## config.mk

```make
export PLATFORM = ihp-sg13g2
export DESIGN_NAME = fetch_prefetch_queue
export DESIGN_NICKNAME = d
export VERILOG_FILES = /design/src/rtl/fetch_prefetch_queue_pkg.sv /design/src/rtl/fetch_fifo.sv /design/src/rtl/fetch_prefetch_queue.sv
export SDC_FILE = /design/constraint.sdc
export NUM_CORES = 1
export LEC_CHECK = 0
export BUFFER_PORTS_ARGS = -buffer_cell sg13g2_buf_2
export CORE_MARGIN = 22
export CORE_UTILIZATION = 60
export CTS_BUF_LIST = sg13g2_buf_8
export CTS_CLUSTER_DIAMETER = 80
export CTS_CLUSTER_SIZE = 7
export DETAILED_ROUTE_END_ITERATION = 8
export GPL_TIMING_DRIVEN = 0
export PLACE_DENSITY = 0.89
export SLEW_MARGIN = 20
export SYNTH_ARGS = -nofsm -noshare
export SYNTH_HDL_FRONTEND = slang
export SYNTH_SLANG_ARGS = --single-unit
```

## constraint.sdc

```tcl
create_clock -name clk -period 1.55 [get_ports clk]
set_input_delay 0.155 -clock clk [delete_from_list [all_inputs] [get_ports clk]]
set_output_delay 0.155 -clock clk [all_outputs]
set_load 0.005 [all_outputs]
```

## src/rtl/fetch_prefetch_queue_pkg.sv

```systemverilog
// Shared fetch-stage definitions: default widths and the
// {addr, word} layout of a buffered fetch entry.
package fetch_prefetch_queue_pkg;

  localparam int FQ_ADDR_W = 16;
  localparam int FQ_DATA_W = 16;
  localparam int FQ_DEPTH  = 4;

  typedef struct packed {
    logic [FQ_ADDR_W-1:0] addr;
    logic [FQ_DATA_W-1:0] word;
  } fetch_entry_t;

endpackage

```

## src/rtl/fetch_fifo.sv

```systemverilog
// Synchronous in-order FIFO with clear; head is read straight
// from the storage flops so the output is registered.
module fetch_fifo #(
  parameter int W     = 8,
  parameter int DEPTH = 4
) (
  input  logic                     clk,
  input  logic                     reset,
  input  logic                     clear,
  input  logic                     push,
  input  logic                     pop,
  input  logic [W-1:0]             wdata,
  output logic [W-1:0]             rdata,
  output logic [$clog2(DEPTH):0]   count,
  output logic                     full,
  output logic                     empty
);

  localparam int PW = $clog2(DEPTH);
  localparam int CW = PW + 1;

  logic [W-1:0]  mem_q [DEPTH];
  logic [W-1:0]  mem_d [DEPTH];
  logic [PW-1:0] rd_ptr_q, rd_ptr_d;
  logic [PW-1:0] wr_ptr_q, wr_ptr_d;
  logic [CW-1:0] count_q, count_d;
  logic          do_push, do_pop;

  assign empty   = (count_q == '0);
  assign full    = (count_q == CW'(DEPTH));
  assign do_pop  = pop && !empty;
  assign do_push = push && (!full || do_pop);
  assign rdata   = mem_q[rd_ptr_q];
  assign count   = count_q;

  always_comb begin
    mem_d    = mem_q;
    rd_ptr_d = rd_ptr_q;
    wr_ptr_d = wr_ptr_q;
    count_d  = count_q;
    if (clear) begin
      rd_ptr_d = '0;
      wr_ptr_d = '0;
      count_d  = '0;
    end else begin
      if (do_push) begin
        mem_d[wr_ptr_q] = wdata;
        wr_ptr_d        = wr_ptr_q + 1'b1;
      end
      if (do_pop) begin
        rd_ptr_d = rd_ptr_q + 1'b1;
      end
      count_d = count_q + CW'(do_push) - CW'(do_pop);
    end
  end

  always_ff @(posedge clk) begin
    if (reset) begin
      for (int i = 0; i < DEPTH; i++) begin
        mem_q[i] <= '0;
      end
      rd_ptr_q <= '0;
      wr_ptr_q <= '0;
      count_q  <= '0;
    end else begin
      mem_q    <= mem_d;
      rd_ptr_q <= rd_ptr_d;
      wr_ptr_q <= wr_ptr_d;
      count_q  <= count_d;
    end
  end

  // Credit upstream must never let a push land on a full queue.
  assert property (@(posedge clk) disable iff (reset)
    !(push && full && !pop));

endmodule

```

## src/rtl/fetch_prefetch_queue.sv

```systemverilog
// Fetch stage: issues imem reads under credit, tags them with
// their PC, buffers returned words and drops stale ones on flush.
module fetch_prefetch_queue
  import fetch_prefetch_queue_pkg::*;
#(
  parameter int ADDR_W = FQ_ADDR_W,
  parameter int DATA_W = FQ_DATA_W,
  parameter int DEPTH  = FQ_DEPTH
) (
  input  logic              clk,
  input  logic              reset,
  input  logic [ADDR_W-1:0] pc_addr,
  output logic              pc_en,
  input  logic              flush,
  output logic              imem_req,
  output logic [ADDR_W-1:0] imem_addr,
  input  logic              imem_gnt,
  input  logic              imem_rvalid,
  input  logic [DATA_W-1:0] imem_rdata,
  output logic              inst_valid,
  input  logic              inst_ready,
  output logic [DATA_W-1:0] inst,
  output logic [ADDR_W-1:0] inst_pc
);

  localparam int CW = $clog2(DEPTH) + 1;

  typedef struct packed {
    logic [ADDR_W-1:0] addr;
    logic [DATA_W-1:0] word;
  } entry_t;

  entry_t            wr_entry, head;
  logic [ADDR_W-1:0] tag_head;
  logic [CW-1:0]     count, tag_count;
  logic [CW-1:0]     outstanding_q, outstanding_d;
  logic [CW-1:0]     drop_q, drop_d;
  logic [CW:0]       inflight;
  logic              issue, keep, pop;
  logic              data_empty, data_full;
  logic              tag_full, tag_empty;
  logic              unused_sigs;

  assign inflight  = {1'b0, count} + {1'b0, outstanding_q};
  assign imem_req  = !reset && !flush
                   && (inflight < (CW+1)'(DEPTH));
  assign imem_addr = pc_addr;
  assign issue     = imem_req && imem_gnt;
  assign pc_en     = issue || (flush && !reset);
  assign keep      = imem_rvalid && (drop_q == '0) && !flush;
  assign pop       = inst_valid && inst_ready && !flush;

  assign inst_valid = !data_empty;
  assign wr_entry   = '{addr: tag_head, word: imem_rdata};
  assign inst       = head.word;
  assign inst_pc    = head.addr;

  assign unused_sigs = ^{tag_count, tag_full, tag_empty, data_full};

  // Dropped words are still in flight, so they keep consuming credit.
  always_comb begin
    outstanding_d = outstanding_q + CW'(issue) - CW'(imem_rvalid);
    drop_d        = drop_q;
    if (flush) begin
      drop_d = outstanding_q - CW'(imem_rvalid);
    end else if (imem_rvalid && (drop_q != '0)) begin
      drop_d = drop_q - 1'b1;
    end
  end

  always_ff @(posedge clk) begin
    if (reset) begin
      outstanding_q <= '0;
      drop_q        <= '0;
    end else begin
      outstanding_q <= outstanding_d;
      drop_q        <= drop_d;
    end
  end

  fetch_fifo #(.W(ADDR_W), .DEPTH(DEPTH)) u_tag_q (
    .clk   (clk),
    .reset (reset),
    .clear (flush),
    .push  (issue),
    .pop   (keep),
    .wdata (pc_addr),
    .rdata (tag_head),
    .count (tag_count),
    .full  (tag_full),
    .empty (tag_empty)
  );

  fetch_fifo #(.W($bits(entry_t)), .DEPTH(DEPTH)) u_data_q (
    .clk   (clk),
    .reset (reset),
    .clear (flush),
    .push  (keep),
    .pop   (pop),
    .wdata (wr_entry),
    .rdata (head),
    .count (count),
    .full  (data_full),
    .empty (data_empty)
  );

endmodule

```

## ihp-sg13g2_excerpts/config.mk

```make
# Some lines of ihp-sg13g2/config.mk
# A value set with ?= is a default, which the design's own settings replace.
export DONT_USE_CELLS += \
sg13g2_lgcp_1 \
sg13g2_sighold \
sg13g2_slgcp_1 \
sg13g2_dfrbp_2
export MIN_ROUTING_LAYER    ?= Metal2
export MAX_ROUTING_LAYER    ?= Metal5
```

## ihp-sg13g2_excerpts/tech.lef

```lef
# Some lines of ihp-sg13g2/lef/sg13g2_tech.lef
LAYER Metal1
  TYPE ROUTING ;
  DIRECTION HORIZONTAL ;
  PITCH 0.42 ;
  WIDTH 0.16 ;
END Metal1
LAYER Metal2
  TYPE ROUTING ;
  DIRECTION VERTICAL ;
  PITCH 0.48 ;
  WIDTH 0.20 ;
END Metal2
LAYER Metal3
  TYPE ROUTING ;
  DIRECTION HORIZONTAL ;
  PITCH 0.42 ;
  WIDTH 0.20 ;
END Metal3
LAYER Metal4
  TYPE ROUTING ;
  DIRECTION VERTICAL ;
  PITCH 0.48 ;
  WIDTH 0.20 ;
END Metal4
LAYER Metal5
  TYPE ROUTING ;
  DIRECTION HORIZONTAL ;
  PITCH 0.42 ;
  WIDTH 0.20 ;
END Metal5
# Some lines of ihp-sg13g2/lef/sg13g2_stdcell.lef
SITE CoreSite
  CLASS CORE ;
  SIZE 0.48 BY 3.78 ;
END CoreSite
```

## ihp-sg13g2_excerpts/setRC.tcl

```tcl
# Some lines of ihp-sg13g2/setRC.tcl
# Resistance in kohm and capacitance in pF, per um of wire. Final timing uses extracted values instead.
set_layer_rc -layer Metal2 -resistance 2.53519E-03 -capacitance 1.69121E-04
set_layer_rc -layer Metal3 -resistance 1.54329E-03 -capacitance 1.82832E-04
set_layer_rc -layer Metal4 -resistance 6.31424E-04 -capacitance 1.66454E-04
set_layer_rc -layer Metal5 -resistance 6.84051E-04 -capacitance 8.57431E-05
set_wire_rc -signal -resistance 2.07259E-03 -capacitance 1.73072E-04
set_wire_rc -clock -resistance 2.48603E-03 -capacitance 1.44812E-04
```

## ihp-sg13g2_excerpts/cells.lib

```liberty
/* Parts of the Liberty data used for synthesis and timing (excerpt, values as in the source).
   Cells: for some kinds of gate, the type with the most total area after synthesis (run 1). It also
   covers part of the worst setup path after layout (run 1). Some of that path's arcs have their
   delay table, with only the index points near the path's slews and loads. Further tables are
   examples, with their first few index points only. Other cells, attributes and tables are omitted.
   */
/* ihp-sg13g2/lib/sg13g2_stdcell_typ_1p20V_25C.lib */
library (sg13g2_stdcell_typ_1p20V_25C) {
  delay_model : table_lookup;
  capacitive_load_unit (1,pf);
  leakage_power_unit : "1pW";
  time_unit : "1ns";
  voltage_unit : "1V";
  nom_temperature : 25;
  nom_voltage : 1.2;
  operating_conditions (sg13g2_stdcell_typ_1p20V_25C) {
    process : 1;
    temperature : 25;
    voltage : 1.2;
  }
  power_lut_template (POWER_7x7ds1) {
    variable_1 : input_transition_time;
    variable_2 : total_output_net_capacitance;
  }
  lu_table_template (TIMING_DELAY_7x7ds1) {
    variable_1 : input_net_transition;
    variable_2 : total_output_net_capacitance;
  }
  power_lut_template (passive_POWER_7x1ds1) {
    variable_1 : input_transition_time;
  }
  cell (sg13g2_a21oi_1) {
    area : 9.072;
    pin (Y) {
      direction : "output";
      function : "!((A1*A2)+B1)";
      timing () {
        related_pin : "A2";
        timing_sense : negative_unate;
        timing_type : combinational;
        cell_rise (TIMING_DELAY_7x7ds1) {
          index_1 ("0.0186, 0.0966");
          index_2 ("0.001, 0.0234, 0.039");
          values ( \
            "0.0549455, 0.186451, 0.276798", \
            "0.0831245, 0.219637, 0.310125" \
          );
        }
      }
    }
    pin (A1) {
      direction : "input";
      capacitance : 0.00301392;
      rise_capacitance : 0.00298592;
      fall_capacitance : 0.00304192;
    }
    pin (A2) {
      direction : "input";
      capacitance : 0.00304949;
      rise_capacitance : 0.00309582;
      fall_capacitance : 0.00300316;
    }
    pin (B1) {
      direction : "input";
      capacitance : 0.00287829;
      rise_capacitance : 0.0029488;
      fall_capacitance : 0.00280779;
    }
  }
  cell (sg13g2_buf_1) {
    area : 7.2576;
    pin (X) {
      direction : "output";
      function : "A";
      timing () {
        related_pin : "A";
        timing_sense : positive_unate;
        timing_type : combinational;
        cell_rise (TIMING_DELAY_7x7ds1) {
          index_1 ("0.0186, 0.0966");
          index_2 ("0.001, 0.0234");
          values ( \
            "0.0497009, 0.115315", \
            "0.0829743, 0.149228" \
          );
        }
      }
    }
    pin (A) {
      direction : "input";
      capacitance : 0.00226339;
      rise_capacitance : 0.00229273;
      fall_capacitance : 0.00223405;
    }
  }
  cell (sg13g2_buf_4) {
    area : 14.5152;
    pin (X) {
      direction : "output";
      function : "A";
      timing () {
        related_pin : "A";
        timing_sense : positive_unate;
        timing_type : combinational;
        cell_fall (TIMING_DELAY_7x7ds1) {
          index_1 ("0.0186, 0.0966, 0.174");
          index_2 ("0.001, 0.0936");
          values ( \
            "0.0624446, 0.126646", \
            "0.0998451, 0.165055", \
            "0.124525, 0.191821" \
          );
        }
      }
    }
    pin (A) {
      direction : "input";
      capacitance : 0.00370215;
      rise_capacitance : 0.0038592;
      fall_capacitance : 0.00354511;
    }
  }
  cell (sg13g2_dfrbpq_1) {
    area : 48.9888;
    cell_leakage_power : 510.516;
    pin (Q) {
      direction : "output";
      function : "IQ";
    }
    pin (CLK) {
      direction : "input";
      capacitance : 0.00276968;
      rise_capacitance : 0.00296935;
      fall_capacitance : 0.00253673;
      internal_power () {
        rise_power (passive_POWER_7x1ds1) {
          index_1 ("0.0186, 0.0966, 0.174");
          values ( \
            "0.0110468, 0.0106605, 0.0106869" \
          );
        }
      }
    }
    pin (D) {
      direction : "input";
      capacitance : 0.00141962;
      rise_capacitance : 0.00140953;
      fall_capacitance : 0.00142972;
    }
    pin (RESET_B) {
      direction : "input";
      capacitance : 0.00508666;
      rise_capacitance : 0.00509659;
      fall_capacitance : 0.00507838;
    }
    ff (IQ,IQN) {
      clear : "RESET_B'";
      clocked_on : "CLK";
      next_state : "D";
    }
  }
  cell (sg13g2_dfrbpq_2) {
    area : 50.8032;
    pin (Q) {
      direction : "output";
      function : "IQ";
      timing () {
        related_pin : "CLK";
        timing_sense : non_unate;
        timing_type : rising_edge;
        cell_fall (TIMING_DELAY_7x7ds1) {
          index_1 ("0.0186, 0.0966, 0.174");
          index_2 ("0.001, 0.0468");
          values ( \
            "0.166796, 0.229169", \
            "0.204373, 0.266674", \
            "0.229688, 0.291984" \
          );
        }
      }
    }
    pin (CLK) {
      direction : "input";
      capacitance : 0.00277906;
      rise_capacitance : 0.00297907;
      fall_capacitance : 0.00254571;
    }
    pin (D) {
      direction : "input";
      capacitance : 0.00142328;
      rise_capacitance : 0.00141333;
      fall_capacitance : 0.00143324;
    }
    pin (RESET_B) {
      direction : "input";
      capacitance : 0.00513072;
      rise_capacitance : 0.00514108;
      fall_capacitance : 0.00512209;
    }
    ff (IQ,IQN) {
      clear : "RESET_B'";
      clocked_on : "CLK";
      next_state : "D";
    }
  }
  cell (sg13g2_mux4_1) {
    area : 38.1024;
    cell_leakage_power : 464.975;
    pin (X) {
      direction : "output";
      function : "(A0*(!S0*!S1))+(A1*(S0*!S1))+(A2*(!S0*S1))+(A3*(S0*S1))";
      internal_power () {
        related_pin : "S1";
        rise_power (POWER_7x7ds1) {
          index_1 ("0.0186, 0.0966");
          index_2 ("0.001, 0.0234, 0.039");
          values ( \
            "0.00743647, 0.00773567, 0.00778137", \
            "0.00772987, 0.00809227, 0.00811607" \
          );
        }
      }
    }
    pin (A0) {
      direction : "input";
      capacitance : 0.0027824;
      rise_capacitance : 0.00282588;
      fall_capacitance : 0.00273892;
    }
    pin (A1) {
      direction : "input";
      capacitance : 0.00275974;
      rise_capacitance : 0.00280055;
      fall_capacitance : 0.00271894;
    }
    pin (A2) {
      direction : "input";
      capacitance : 0.00278105;
      rise_capacitance : 0.0028228;
      fall_capacitance : 0.0027393;
    }
    pin (A3) {
      direction : "input";
      capacitance : 0.00284281;
      rise_capacitance : 0.00288339;
      fall_capacitance : 0.00280222;
    }
    pin (S0) {
      direction : "input";
      capacitance : 0.00824878;
      rise_capacitance : 0.00983066;
      fall_capacitance : 0.0066669;
    }
    pin (S1) {
      direction : "input";
      capacitance : 0.00501805;
      rise_capacitance : 0.0050733;
      fall_capacitance : 0.0049628;
    }
  }
  cell (sg13g2_nand2_1) {
    area : 7.2576;
    cell_leakage_power : 81.2456;
    pin (Y) {
      direction : "output";
      function : "!(A*B)";
      timing () {
        related_pin : "B";
        timing_sense : negative_unate;
        timing_type : combinational;
        cell_fall (TIMING_DELAY_7x7ds1) {
          index_1 ("0.0186, 0.0966");
          index_2 ("0.001, 0.0234, 0.039");
          values ( \
            "0.0350609, 0.128175, 0.191859", \
            "0.0596944, 0.16506, 0.229528" \
          );
        }
      }
    }
    pin (A) {
      direction : "input";
      capacitance : 0.00288593;
      rise_capacitance : 0.00292764;
      fall_capacitance : 0.00284422;
    }
    pin (B) {
      direction : "input";
      capacitance : 0.00297812;
      rise_capacitance : 0.00309603;
      fall_capacitance : 0.0028602;
    }
  }
  cell (sg13g2_nor4_2) {
    area : 21.7728;
    pin (Y) {
      direction : "output";
      function : "!(A+B+C+D)";
      timing () {
        related_pin : "C";
        timing_sense : negative_unate;
        timing_type : combinational;
        cell_rise (TIMING_DELAY_7x7ds1) {
          index_1 ("0.0186, 0.0966");
          index_2 ("0.001, 0.0468, 0.078");
          values ( \
            "0.0914896, 0.366506, 0.550948", \
            "0.115165, 0.392629, 0.577629" \
          );
        }
      }
    }
    pin (A) {
      direction : "input";
      capacitance : 0.00575888;
      rise_capacitance : 0.00569235;
      fall_capacitance : 0.0058254;
    }
    pin (B) {
      direction : "input";
      capacitance : 0.00571716;
      rise_capacitance : 0.00569981;
      fall_capacitance : 0.0057345;
    }
    pin (C) {
      direction : "input";
      capacitance : 0.00567206;
      rise_capacitance : 0.00570015;
      fall_capacitance : 0.00564397;
    }
    pin (D) {
      direction : "input";
      capacitance : 0.00553397;
      rise_capacitance : 0.00571868;
      fall_capacitance : 0.00534926;
    }
  }
  cell (sg13g2_or2_1) {
    area : 9.072;
    pin (X) {
      direction : "output";
      function : "(A+B)";
      timing () {
        related_pin : "A";
        timing_sense : positive_unate;
        timing_type : combinational;
        cell_fall (TIMING_DELAY_7x7ds1) {
          index_1 ("0.0186, 0.0966");
          index_2 ("0.001, 0.0234");
          values ( \
            "0.0927283, 0.157376", \
            "0.122088, 0.187558" \
          );
        }
      }
    }
    pin (A) {
      direction : "input";
      capacitance : 0.00246875;
      rise_capacitance : 0.0024593;
      fall_capacitance : 0.00247819;
    }
    pin (B) {
      direction : "input";
      capacitance : 0.00229712;
      rise_capacitance : 0.00234896;
      fall_capacitance : 0.00224527;
    }
  }
}
```

# After elaboration in Yosys (flattened, before gate mapping)
# Index checks and enable logic that the tools add are counted.
# classes
addsub,13
order_cmp,7
n_eq_ne,2
mux,14
bitwise_logic,5
n_reduce_logical,32
# op_table
cell,count
$bwmux 128,1
$mux 32,3
$bmux 32 s2,1
$bwmux 64,1
$demux 32 s2,1
$mux 16,3
$bmux 16 s2,1
$demux 16 s2,1
$logic_and 1x1->1,15
$ge 3x3->1 const B,4
$not 2->3,4
$sub 3x1->3,4
$add 3x1->3,3
$logic_not 3->1,3
$add 2x1->2 const B,4
$eq 3x3->1 const B,2
$logic_not 1->1,6
$lt 3x1->1 const B,2
$mux 3,2
$add 3x3->4,1
$lt 4x3->1 const B,1
$reduce_and 2->1,2
$logic_or 1x1->1,3
$reduce_bool 3->1,1
4 further kinds,4
# word_totals
ff_bits,212
inputBits,38

# Depth between registers and ports, before layout
# Gate-level depths: netlist (run 1).
# logic_depth
word_depth,9
mapped_depth,10
mapped_depth_nobuf,5

# Cells and area by module
# A second synthesis (run 1) with hierarchy kept.
# hier_totals
cells_unflattened,925
hier_area_um2,20277.7
# by_module_without_submodules
module,n_inst,cells_each,area_per_inst_um2,seq_area_each_um2
fetch_fifo at u_data_q,1,551,12668.1,6613.5
fetch_fifo at u_tag_q,1,301,6662.5,3478.2
fetch_prefetch_queue,1,73,947.1,293.9

# Least setup slack after synthesis (run 1)
# No wires, ideal clock.
# synth_timing
path_type,flip-flop to flip-flop
start,register drop_q[2]
end,register u_data_q.mem_q[55] (netlist name)
setup_ps,127
t_arrival_ps,1196
required_time_ps,1423
path_slack_ps,227
stages_incl_launch_ff,10
path_buffers,4
period_less_slack_ps,1323
path_cell_list,dfrbpq_1 > or2_1 > buf_4 > nand3b_1 > buf_4 > buf_16 > nor4_2 > buf_8 > nand2_1 > a21oi_2
# synth_between
elab_chain_len,5
# synth_lines
item,line,source
from (decl),fetch_prefetch_queue.sv:37,"logic [CW-1:0] drop_q, drop_d;"
from (signal assigned),fetch_prefetch_queue.sv:77,drop_q <= drop_d;
$logic_not 3->1,fetch_prefetch_queue.sv:50,assign keep = imem_rvalid && (drop_q == '0) && !flush;
$logic_and 1x1->1 (2 in a row),fetch_prefetch_queue.sv:50,
$logic_and 1x1->1,fetch_fifo.sv:32,assign do_push = push && (!full || do_pop);
$reduce_and 2->1 (no line),n/a,
to (signal assigned),fetch_fifo.sv:66,mem_q <= mem_d;
to (decl),fetch_fifo.sv:22,logic [W-1:0] mem_q [DEPTH];
# No other way between the ends.
# A chain may end at the register's enable or synchronous reset.

# Worst setup path in the final report (run 1)
# layout_timing
start,register drop_q[2]
end,register u_data_q.mem_q[96] (netlist name)
# Same word-level chain as after synthesis.

# Use of the excerpt's cells after synthesis (run 1)
# synth_cells_by_type
cell_type,count,area_um2
dfrbpq_1,212,10385.6
mux4_1,48,1828.9
nand2_1,224,1625.7
a21oi_1,147,1333.6
buf_1,72,522.5
buf_4,11,159.7
nor4_2,5,108.9
or2_1,3,27.2
types not in the excerpt (31),399,4361.7
total,1121,20353.9

# Worst setup path after layout (run 1), arc by arc
# Extracted parasitics: loads include the wires, and delays are computed at the effective capacitance, not at the whole load.
# layout_path_start
path_type,flip-flop to flip-flop
launch_clk_at_ns,0.2831
# layout_arcs
cell_type,arc,edges,input_wire_delay_ns,input_transition_ns,output_load_pF,cell_delay_ns
dfrbpq_2,CLK -> Q,rise -> fall,0.0000,0.0320,0.0108,0.1866
or2_1,A -> X,fall -> fall,0.0001,0.0302,0.0057,0.1106
buf_4,A -> X,fall -> fall,0.0000,0.0346,0.0285,0.0890
nand3b_1,A_N -> Y,fall -> fall,0.0005,0.0356,0.0048,0.1064
buf_4,A -> X,fall -> fall,0.0000,0.0685,0.0452,0.1167
buf_4,A -> X,fall -> fall,0.0009,0.0489,0.0094,0.0828
nor4_2,C -> Y,fall -> rise,0.0002,0.0233,0.0088,0.1398
buf_2,A -> X,rise -> rise,0.0001,0.1357,0.0340,0.1570
buf_1,A -> X,rise -> rise,0.0005,0.0804,0.0029,0.0818
buf_1,A -> X,rise -> rise,0.0000,0.0244,0.0062,0.0674
buf_1,A -> X,rise -> rise,0.0001,0.0344,0.0054,0.0694
buf_1,A -> X,rise -> rise,0.0001,0.0318,0.0061,0.0703
nand2_1,B -> Y,rise -> fall,0.0001,0.0342,0.0046,0.0553
a21oi_1,A2 -> Y,fall -> rise,0.0000,0.0427,0.0070,0.0995
# layout_path_end
t_arrival_ns,1.7186
required_time_ns,1.7079
path_slack_ns,-0.0108

==> impl_metrics.tcl, run 1 <==
set metrics [dict create \
    outcome "finished, violations left" \
    violations "negative setup slack" \
    rr_startpoint "drop_q[2]" \
    cts.reportedPaths.clkPinSlew_ns 0.04 \
    whs_endpoint "u_data_q.mem_q[15]" \
    wl_per_cell_um 33.4 \
    cp_common_cell "buf_1" \
    first_pass_iters 5 \
    place.gp.congestion 0.514 \
    path_class "flop to flop" \
    fin_crit_ns 1.56 \
    synthToLayoutAreaGrowth_pct 25.2 \
    fin_nets 1625 \
    nWellTaps 0 \
    synthCells 1121 \
    hold_viol 0 \
    fmax_mhz 641 \
    grt_max_degree 9 \
    seq_area_um2 10400 \
    cp_slowest_stage_delay_ns 0.19 \
    slew_violations 0 \
    vias_per_cell 6.68 \
    utilization 0.764 \
    io_pins 89 \
    cap_viol_max_count 0 \
    cts_buffers 40 \
    r2r_end "u_data_q.mem_q[96]" \
    ys_top_cells_by_area "dfrbpq_1 51%, mux4_1 9.0%, nand2_1 8.0%" \
    arrival_ns 1.72 \
    cts-hold-fix-buffers 0 \
    cp.required_ns 1.71 \
    multi_input_area_um2 8620 \
    fp.dieW_um 228 \
    ys_seq_area_frac 0.510 \
    avgSynthCellArea_um2 18.2 \
    tns_ns -0.0358 \
    yosys_warnings 1 \
    placed_area_um2 23300 \
    wirelength_mm 52.9 \
    track_usage 0.128 \
    htreeDepth 3 \
    syn_area_um2 20400 \
    synth_comb_area_leader "simple AND/OR/NAND/NOR gates" \
    gr-total-overflow 0 \
    relSlewSlack 0.841 \
    finalSetupViolCount 4 \
    final_antenna_net_count 0 \
    r2r_cells 13 \
    slowest_stage "dfrbpq_2" \
    ys.flop_type "dfrbpq_1" \
    clock_sinks 212 \
    tightest_slew_ns 0.398 \
    min_path_type "input pin to flop" \
    clk_path_buf_depth 3 \
    synth_compound_area_frac 0.143 \
    cp-start-kind "flop" \
    critPathCaptureType "flop" \
    finClkSkew_ns 0.0147 \
    synth-simple-area-share 0.179 \
    cellLeakagePower_nw 679 \
    vdd_drop_max_mv 5.35 \
    rsz0062_at_grt "true" \
    synth_seq_cells 212 \
    die_y_um 228 \
    final_common_cell "nand2_1" \
    grt_pass1_wl_mm 75.4 \
    power.density_nw_per_um2 459 \
    dr_total_vias 10600 \
    hp-start "imem_rdata[15]" \
    antenna_found_initial 0 \
    core_area_um2 33400 \
    yosys.area.top_type_share 0.510 \
    cts_tree "built" \
    grt_pass1_vias 9999 \
    setup_ws_ns -0.0108 \
    dieArea_um2 52100 \
    hpwl_mm 37.5 \
    worstPathMaxFanout 6 \
    ys_types 39 \
    fanout_violations 0 \
    initial_core_util 0.610 \
    drc 0 \
    synth.area.mux_share 0.0916 \
    crit_chain "or2_1 > buf_4 > nand3b_1 > buf_4 > buf_4 > nor4_2 > buf_2 > buf_1 > buf_1 > buf_1 > buf_1 > nand2_1 > a21oi_1" \
    timing.final.crit_share 1.01 \
    rrSetupSlack_ns -0.01 \
    yosys.area.top_type "dfrbpq_1" \
    clk_latency_ns 0.29 \
    num-fill-cells 1284 \
    cts_root_buf "buf_8" \
    final_area_um2 25500 \
    mostFrequentLayoutCells "213 x nand2_1, 212 x tiehi, 208 x dfrbpq_1, 146 x a21oi_1, 136 x buf_2" \
    diodes 0 \
    fp-row-count 48 \
    final_layout_size_suffix_gt1_frac 0.249 \
    whs_path_depth 3 \
    synth-xor-area-share 0.00642 \
    drtIter0Drc 938 \
    io_buffers 85 \
]
## report_power, final
group | internal [mW] | total (mW) | switching, mW
combinational | 0.272 | 0.692 | 0.420
clock | 1.96 | 3.47 | 1.51
sequential | 7.49 | 7.52 | 0.0328
total | 9.72 | 11.7 | 1.97
## Yosys cell counts (all sizes together), types with 3 or more instances
cell      n
nor2b     6
mux4     48
xor2      3
nand2   266
nand4    46
xnor2     6
nand3b    4
nand3    35
a21oi   203
and2      7
nand2b    5
or2       3
nor2     18
dfrbpq  212
o21ai    76
buf     134
inv      12
nor4     10
nor3     13
## state kept, by name (all words and copies together) (netlist names)
| signal | flops |
|---|---|
| u_data_q.mem_q | 128 |
| outstanding_q | 3 |
| u_tag_q.count | 3 |
| drop_q | 3 |
| u_data_q.wr_ptr_q | 2 |
| u_tag_q.mem_q | 64 |
| u_tag_q.wr_ptr_q | 2 |
| u_tag_q.rd_ptr_q | 2 |
| u_data_q.rd_ptr_q | 2 |
| u_data_q.count | 3 |
## final cells by class
type	instances	area share
tie cells	212	0.0604
plain buffers	129	0.0558
clock inverters	1	0.000427
multi-input cells	762	0.338
clock buffers	41	0.0380
repair buffers	218	0.0965
flip-flops and latches	212	0.408
inverters	12	0.00264
## layer usage
metal   track usage  vias up  wire length, um
Metal1            -     4859                -
Metal2        0.341     4962            26900
Metal3        0.171      772            19900
Metal4       0.0223       14             6080
Metal5     0.000201        -               90
## worst max path at each step
stage / slack (ns) / endpoint / from / cells after the start
2_1_floorplan: 0.23 / u_data_q.mem_q[55] / drop_q[2] / 9
6_report: -0.01 / u_data_q.mem_q[96] / drop_q[2] / 13
5_1_grt: -0.05 / u_data_q.mem_q[96] / drop_q[2] / 13
3_3_place_gp: 0.008 / u_data_q.mem_q[54] / flush / 10
3_5_place_dp: -0.61 / u_data_q.mem_q[54] / flush / 13
4_1_cts: 0.0007 / inst_pc[6] / u_data_q.rd_ptr_q[1] / 5
## repair_timing
item / 4_1_cts / 5_1_grt
cloned: 0 / 0
pin swaps: 7 / 28
resized for setup: 99 / 80
setup buffers: 17 / 27
setup endpoints to repair: 200 / 177
## through the flow
step	total power, mW	cells	hold slack (ns)	setup WS [ns]
6_report	11.7	1587	0.0669	-0.0108
3_3_place_gp	8.13	1417	0.282	0.00763
5_1_grt	11.9	1587	0.0380	-0.0535
2_1_floorplan	7.94	1332	0.254	0.227
3_5_place_dp	8.19	1506	0.286	-0.609
4_1_cts	11.6	1563	0.0462	0.000677
## worst max-delay path: cells and delay by family (launching register included)
family | cells | cell delay [ns]
buffers and inverters | 8 | 0.74
DFF | 1 | 0.19
AOI/OAI and AO/OA | 1 | 0.10
and+or+nand+nor | 4 | 0.42
## logic make-up (layout without fill, tap and decap cells)
kind of cell	after synthesis	count (layout)
XOR/XNOR	9	9
flip-flops	212	212
multiplexers	50	50
AND/OR/NAND/NOR	418	418
buffers and inverters	146	401
AO/OA/AOI/OAI	285	285
other	1	212
(Power assumes the default switching activity.)
==> inputs of run 2 (changes only) <==
==> constraint.sdc (replaced) <==
create_clock -name clk -period 1.49 [get_ports clk]
set_input_delay 0.149 -clock clk [delete_from_list [all_inputs] [get_ports clk]]
set_output_delay 0.149 -clock clk [all_outputs]
set_load 0.005 [all_outputs]
==> run 2 against run 1 <==
  * The flow still finishes with violations (negative setup slack)
  * Critical endpoint is now u_data_q.mem_q[32]
  * Critical path depth shrank 3
  * Total power grew 4.7%
  * Wire length grew 8.1%
  * Sequential share of layout area shrank 1.4 points
  * Non-clock buffer count grew 30
  * Register-to-register slack lost 0.06 ns
  * Design area grew 3.5%
  * Combinational power grew 12%
  * Sequential power grew 4.0%
  * Worst setup slack lost 0.063 ns
==> impl_metrics.tcl, run 2 (synthesized netlist as in run 1, its figures left out) <==
set metrics [dict create \
    nWellTaps 0 \
    violations "negative setup slack" \
    reg.largest.list "u_data_q.mem_q x128, u_tag_q.mem_q x64" \
    track_usage 0.131 \
    critPathCaptureType "flop" \
    final_layout_size_suffix_gt1_frac 0.268 \
    fanout_violations 0 \
    vdd_drop_max_mv 7.70 \
    num-fill-cells 1157 \
    fin_nets 1655 \
    metal2_length_mm 28.2 \
    final_common_cell "tiehi" \
    clk_latency_ns 0.29 \
    cts_buffers 40 \
    hpwl_mm 37.5 \
    largest_reg_flops 128 \
    placed_area_um2 23300 \
    cts_root_buf "buf_8" \
    fp.dieW_um 228 \
    rsz0062_at_grt "true" \
    vias_per_cell 6.89 \
    first_pass_iters 4 \
    arrival_ns 1.69 \
    multi_input_area_um2 8730 \
    io_pins 89 \
    worstPathMaxFanout 8 \
    min_path_type "input pin to flop" \
    finalSetupViolCount 41 \
    grt_pass1_wl_mm 76.8 \
    regMostFlops "u_data_q.mem_q" \
    wl_per_cell_um 35.4 \
    relSlewSlack 0.864 \
    clock_sinks 212 \
    finClkSkew_ns 0.0173 \
    htreeDepth 3 \
    io_buffers 85 \
    seq_area_um2 10400 \
    initial_core_util 0.610 \
    path_class "flop to flop" \
    cap_viol_max_count 0 \
    crit_start "u_data_q.count[2]" \
    hp-start "imem_rdata[15]" \
    core_area_um2 33400 \
    wirelength_mm 57.2 \
    mostFrequentLayoutCells "212 x tiehi, 208 x dfrbpq_1, 199 x nand2_1, 138 x buf_1, 136 x a21oi_1" \
    grt_max_degree 9 \
    wl_metal4_mm 8.72 \
    place.gp.congestion 0.514 \
    cp.required_ns 1.62 \
    hold_viol 0 \
    gr-total-overflow 0 \
    dr_total_vias 11100 \
    post-place-ws_ns -0.663 \
    slew_violations 0 \
    setup_ws_ns -0.0742 \
    drc 0 \
    grt_pass1_vias 10100 \
    cts_tree "built" \
    wl_metal3_mm 20.3 \
    clk_path_buf_depth 3 \
    fp-row-count 48 \
    cp-start-kind "flop" \
    cellLeakagePower_nw 660 \
    final_antenna_net_count 0 \
    fin_crit_ns 1.56 \
    cts-hold-fix-buffers 0 \
    cts.reportedPaths.clkPinSlew_ns 0.04 \
    antenna_found_initial 0 \
    tightest_slew_ns 0.341 \
    final_area_um2 26400 \
    synthToLayoutAreaGrowth_pct 29.6 \
    rr_startpoint "u_data_q.count[2]" \
    outcome "finished, violations left" \
    fmax_mhz 639 \
    diodes 0 \
    power.density_nw_per_um2 464 \
    timing.final.crit_share 1.05 \
    die_y_um 228 \
    dieArea_um2 52100 \
    drtIter0Drc 1102 \
]
-- run 2: worst max-delay path: stages (launching register included) --
cell and delay (ns):
dfrbpq_1 0.17, buf_2 0.12, nand2b_2 0.09, or3_1 0.17, buf_1 0.14, nand4_1 0.12
buf_4 0.15, buf_4 0.11, buf_4 0.12, nand2_1 0.07, a21oi_1 0.15
-- run 2: cell type report --
| class | instances | area share |
|---|---|---|
| Tie cell | 212 | 0.0583 |
| Buffer | 126 | 0.0594 |
| Clock inverter | 1 | 0.000413 |
| Multi-Input combinational cell | 762 | 0.331 |
| Sequential cell | 212 | 0.394 |
| Clock buffer | 41 | 0.0367 |
| Timing Repair Buffer | 251 | 0.118 |
| Inverter | 12 | 0.00255 |
-- run 2: what timing repair did --
item,CTS,global route
setup endpoints to repair,217,178
endpoints found under the hold margin,0,0
pin swaps,16,40
setup buffers,35,42
gates resized for setup,142,117
-- run 2: final timing paths --
path	endpoint	slack [ns]	depth (start not counted)
hold reg to reg	u_data_q.mem_q[111]	0.30	2
setup / recovery	u_data_q.mem_q[32]	-0.07	10
setup reg to reg	u_data_q.mem_q[32]	-0.07	10
hold / removal	u_data_q.mem_q[15]	0.06	3
-- run 2: power by group --
group	switching, mW	internal [mW]
registers	0.0348	7.79
clock network	1.60	2.04
logic	0.465	0.311
-- run 2: metal layers --
| layer | vias up | track usage | part of all wire |
|---|---|---|---|
| Metal2 | 5233 | 0.348 | 0.49 |
| Metal3 | 990 | 0.173 | 0.36 |
| Metal4 | 2 | 0.0251 | 0.15 |
| Metal5 | - | 0.0000670 | 0.00016 |
| Metal1 | 4920 | - | - |
-- run 2: per-stage QoR --
step | utilization | hold WS, ns | instances | setup TNS [ns] | total power, mW
floorplan | - | 0.248 | 1332 | 0 | 8.26
detailed placement | 0.699 | 0.286 | 1506 | -73.36 | 8.52
CTS | 0.755 | 0.0402 | 1580 | 0 | 12.0
finish | 0.791 | 0.0640 | 1617 | -1.41 | 12.2
global route | 0.791 | 0.0355 | 1617 | -7.17 | 12.5
global placement | 0.679 | 0.282 | 1417 | -1.98 | 8.46
==> inputs of run 3 (changes only) <==
--- a/config.mk
+++ b/config.mk
@@ -6,14 +6,16 @@
 export NUM_CORES = 1
 export LEC_CHECK = 0
 export BUFFER_PORTS_ARGS = -buffer_cell sg13g2_buf_2
+export CELL_PAD_IN_SITES_DETAIL_PLACEMENT = 2
+export CELL_PAD_IN_SITES_GLOBAL_PLACEMENT = 2
 export CORE_MARGIN = 22
-export CORE_UTILIZATION = 60
+export CORE_UTILIZATION = 43
 export CTS_BUF_LIST = sg13g2_buf_8
 export CTS_CLUSTER_DIAMETER = 80
 export CTS_CLUSTER_SIZE = 7
 export DETAILED_ROUTE_END_ITERATION = 8
 export GPL_TIMING_DRIVEN = 0
-export PLACE_DENSITY = 0.89
+export PLACE_DENSITY = 0.91
 export SLEW_MARGIN = 20
 export SYNTH_ARGS = -nofsm -noshare
 export SYNTH_HDL_FRONTEND = slang
==> run 3 against run 2 <==
  * The flow still finishes with violations (negative setup slack)
  * Sequential share of layout area barely moved
  * Global-route usage fell by 0.90 points
  * Count of clock-buffer cells in the layout did not move
  * Clock skew fell by 0.0070 ns
  * Die area rose by 31%
  * Combinational power rose by 10%
  * First-iteration DRC count fell by 9.2%
  * Worst setup slack got worse by 0.11 ns
  * Cell count fell by 0.37%
  * Sequential power barely moved
  * Largest power group unchanged
==> impl_metrics.tcl, run 3 (synthesized netlist as in run 1, its figures left out) <==
set metrics [dict create \
    outcome "finished, violations left" \
    violations "negative setup slack" \
    core_area_um2 46800 \
    final_area_um2 26400 \
    reg.largest.list "u_data_q.mem_q x128, u_tag_q.mem_q x64" \
    rsz0062_at_grt "true" \
    initial_core_util 0.434 \
    switchingPower_mw 2.34 \
    diodes 0 \
    grt_pass1_wl_mm 93.7 \
    cts.reportedPaths.clkPinSlew_ns 0.03 \
    clock_sinks 212 \
    timing.hold.ws_ns 0.0599 \
    placed_area_um2 23300 \
    fanout_violations 0 \
    clk_path_buf_depth 3 \
    tightest_slew_ns 0.333 \
    vias_per_cell 7.25 \
    fin_nets 1648 \
    num-fill-cells 2750 \
    final_cells 1611 \
    tns_ns -2.94 \
    drtIter0Drc 1001 \
    wl_per_cell_um 46.2 \
    power_frac_clock 0.305 \
    arrival_ns 1.83 \
    slew_violations 0 \
    fin_crit_ns 1.68 \
    cts_buffers 40 \
    critPathCaptureType "flop" \
    place.gp.congestion 0.502 \
    cp.required_ns 1.64 \
    internal-power_mw 10.1 \
    cap_viol_max_count 0 \
    track_usage 0.122 \
    antenna_found_initial 0 \
    gr-total-overflow 0 \
    grt_max_degree 9 \
    cts_root_buf "buf_8" \
    fmax_mhz 596 \
    pwr-share-comb 0.069 \
    setup_ws_ns -0.188 \
    min_path_type "input pin to flop" \
    report.power.total_mw 12.5 \
    io_buffers 85 \
    power.density_nw_per_um2 473 \
    first_pass_iters 5 \
    pwr-share-seq 0.627 \
    clk_latency_ns 0.29 \
    cellLeakagePower_nw 1430 \
    drc 0 \
    largest_reg_flops 128 \
    mostFrequentLayoutCells "212 x tiehi, 205 x nand2_1, 205 x dfrbpq_1, 131 x a21oi_1" \
    dieArea_um2 68400 \
    worstPathMaxFanout 8 \
    wirelength_mm 74.4 \
    fp-row-count 57 \
    path_class "flop to flop" \
    cts-hold-fix-buffers 0 \
    timing.final.crit_share 1.13 \
    grt_pass1_vias 11000 \
    regMostFlops "u_data_q.mem_q" \
    final_common_cell "tiehi" \
    fp.dieW_um 262 \
    finClkSkew_ns 0.0103 \
    vdd_drop_max_mv 15.8 \
    htreeDepth 3 \
    dp.cells 1506 \
    final_layout_size_suffix_gt1_frac 0.271 \
    cp-start-kind "flop" \
    dr_total_vias 11700 \
    nWellTaps 0 \
    cts_tree "built" \
    die_y_um 262 \
    hpwl_mm 43.9 \
    finalSetupViolCount 77 \
    utilization 0.564 \
    swShare 0.188 \
    hold_viol 0 \
    post-place-ws_ns -0.587 \
    io_pins 89 \
    final_antenna_net_count 0 \
    synthToLayoutAreaGrowth_pct 29.8 \
    relSlewSlack 0.867 \
]
## run 3: power groups by stage
stage	clock network [mW]	logic (mW)	registers [mW]
3_5_place_dp	0	0.656	7.89
2_1_floorplan	0	0.376	7.88
4_1_cts	3.65	0.735	7.82
5_1_grt	3.99	0.906	7.82
3_3_place_gp	0	0.596	7.89
6_report	3.81	0.856	7.83
## run 3: path summary, 6_finish.rpt
kind / startpoint / endpoint / slack [ns] / cells past startpoint
max: u_data_q.count[1] / u_tag_q.mem_q[9] / -0.19 / 11
min: imem_rdata[11] / u_data_q.mem_q[11] / 0.06 / 3
max reg2reg: u_data_q.count[1] / u_tag_q.mem_q[9] / -0.19 / 11
min reg2reg: u_data_q.mem_q[110] / u_data_q.mem_q[110] / 0.29 / 2
## run 3: cell type report
class / count / area, um^2 / area share
Clock buffer: 41 / 967 / 0.0366
Clock inverter: 2 / 16.3 / 0.000618
Tie cell: 212 / 1540 / 0.0582
Multi-Input combinational cell: 762 / 8730 / 0.331
Inverter: 12 / 67.1 / 0.00254
Sequential cell: 212 / 10400 / 0.394
Buffer: 123 / 1580 / 0.0597
Timing Repair Buffer: 247 / 3120 / 0.118
## run 3: repair_timing
action                                  in CTS  in global routing
gates resized for setup                    186                 94
setup buffers                               25                 49
pin swaps                                   19                 61
endpoints found under the setup margin     222                206
## run 3: worst max-delay path, stage by stage, from the launching register on
cell and delay [ns]:
dfrbpq_2 0.20, buf_8 0.08, and2_1 0.09, nor4_2 0.17, buf_4 0.15, buf_8 0.08, nand4_1 0.15, buf_4 0.14
buf_8 0.08, buf_16 0.08, o21ai_1 0.18, a21oi_1 0.14
## run 3: metal layers
layer	global-route usage	wire length [um]	up-vias	part of all wire
Metal2	0.331	40900	6034	0.55
Metal3	0.170	27800	721	0.37
Metal4	0.00394	5670	6	0.076
Metal1	-	-	4922	-
Metal5	0	25	-	0.00034
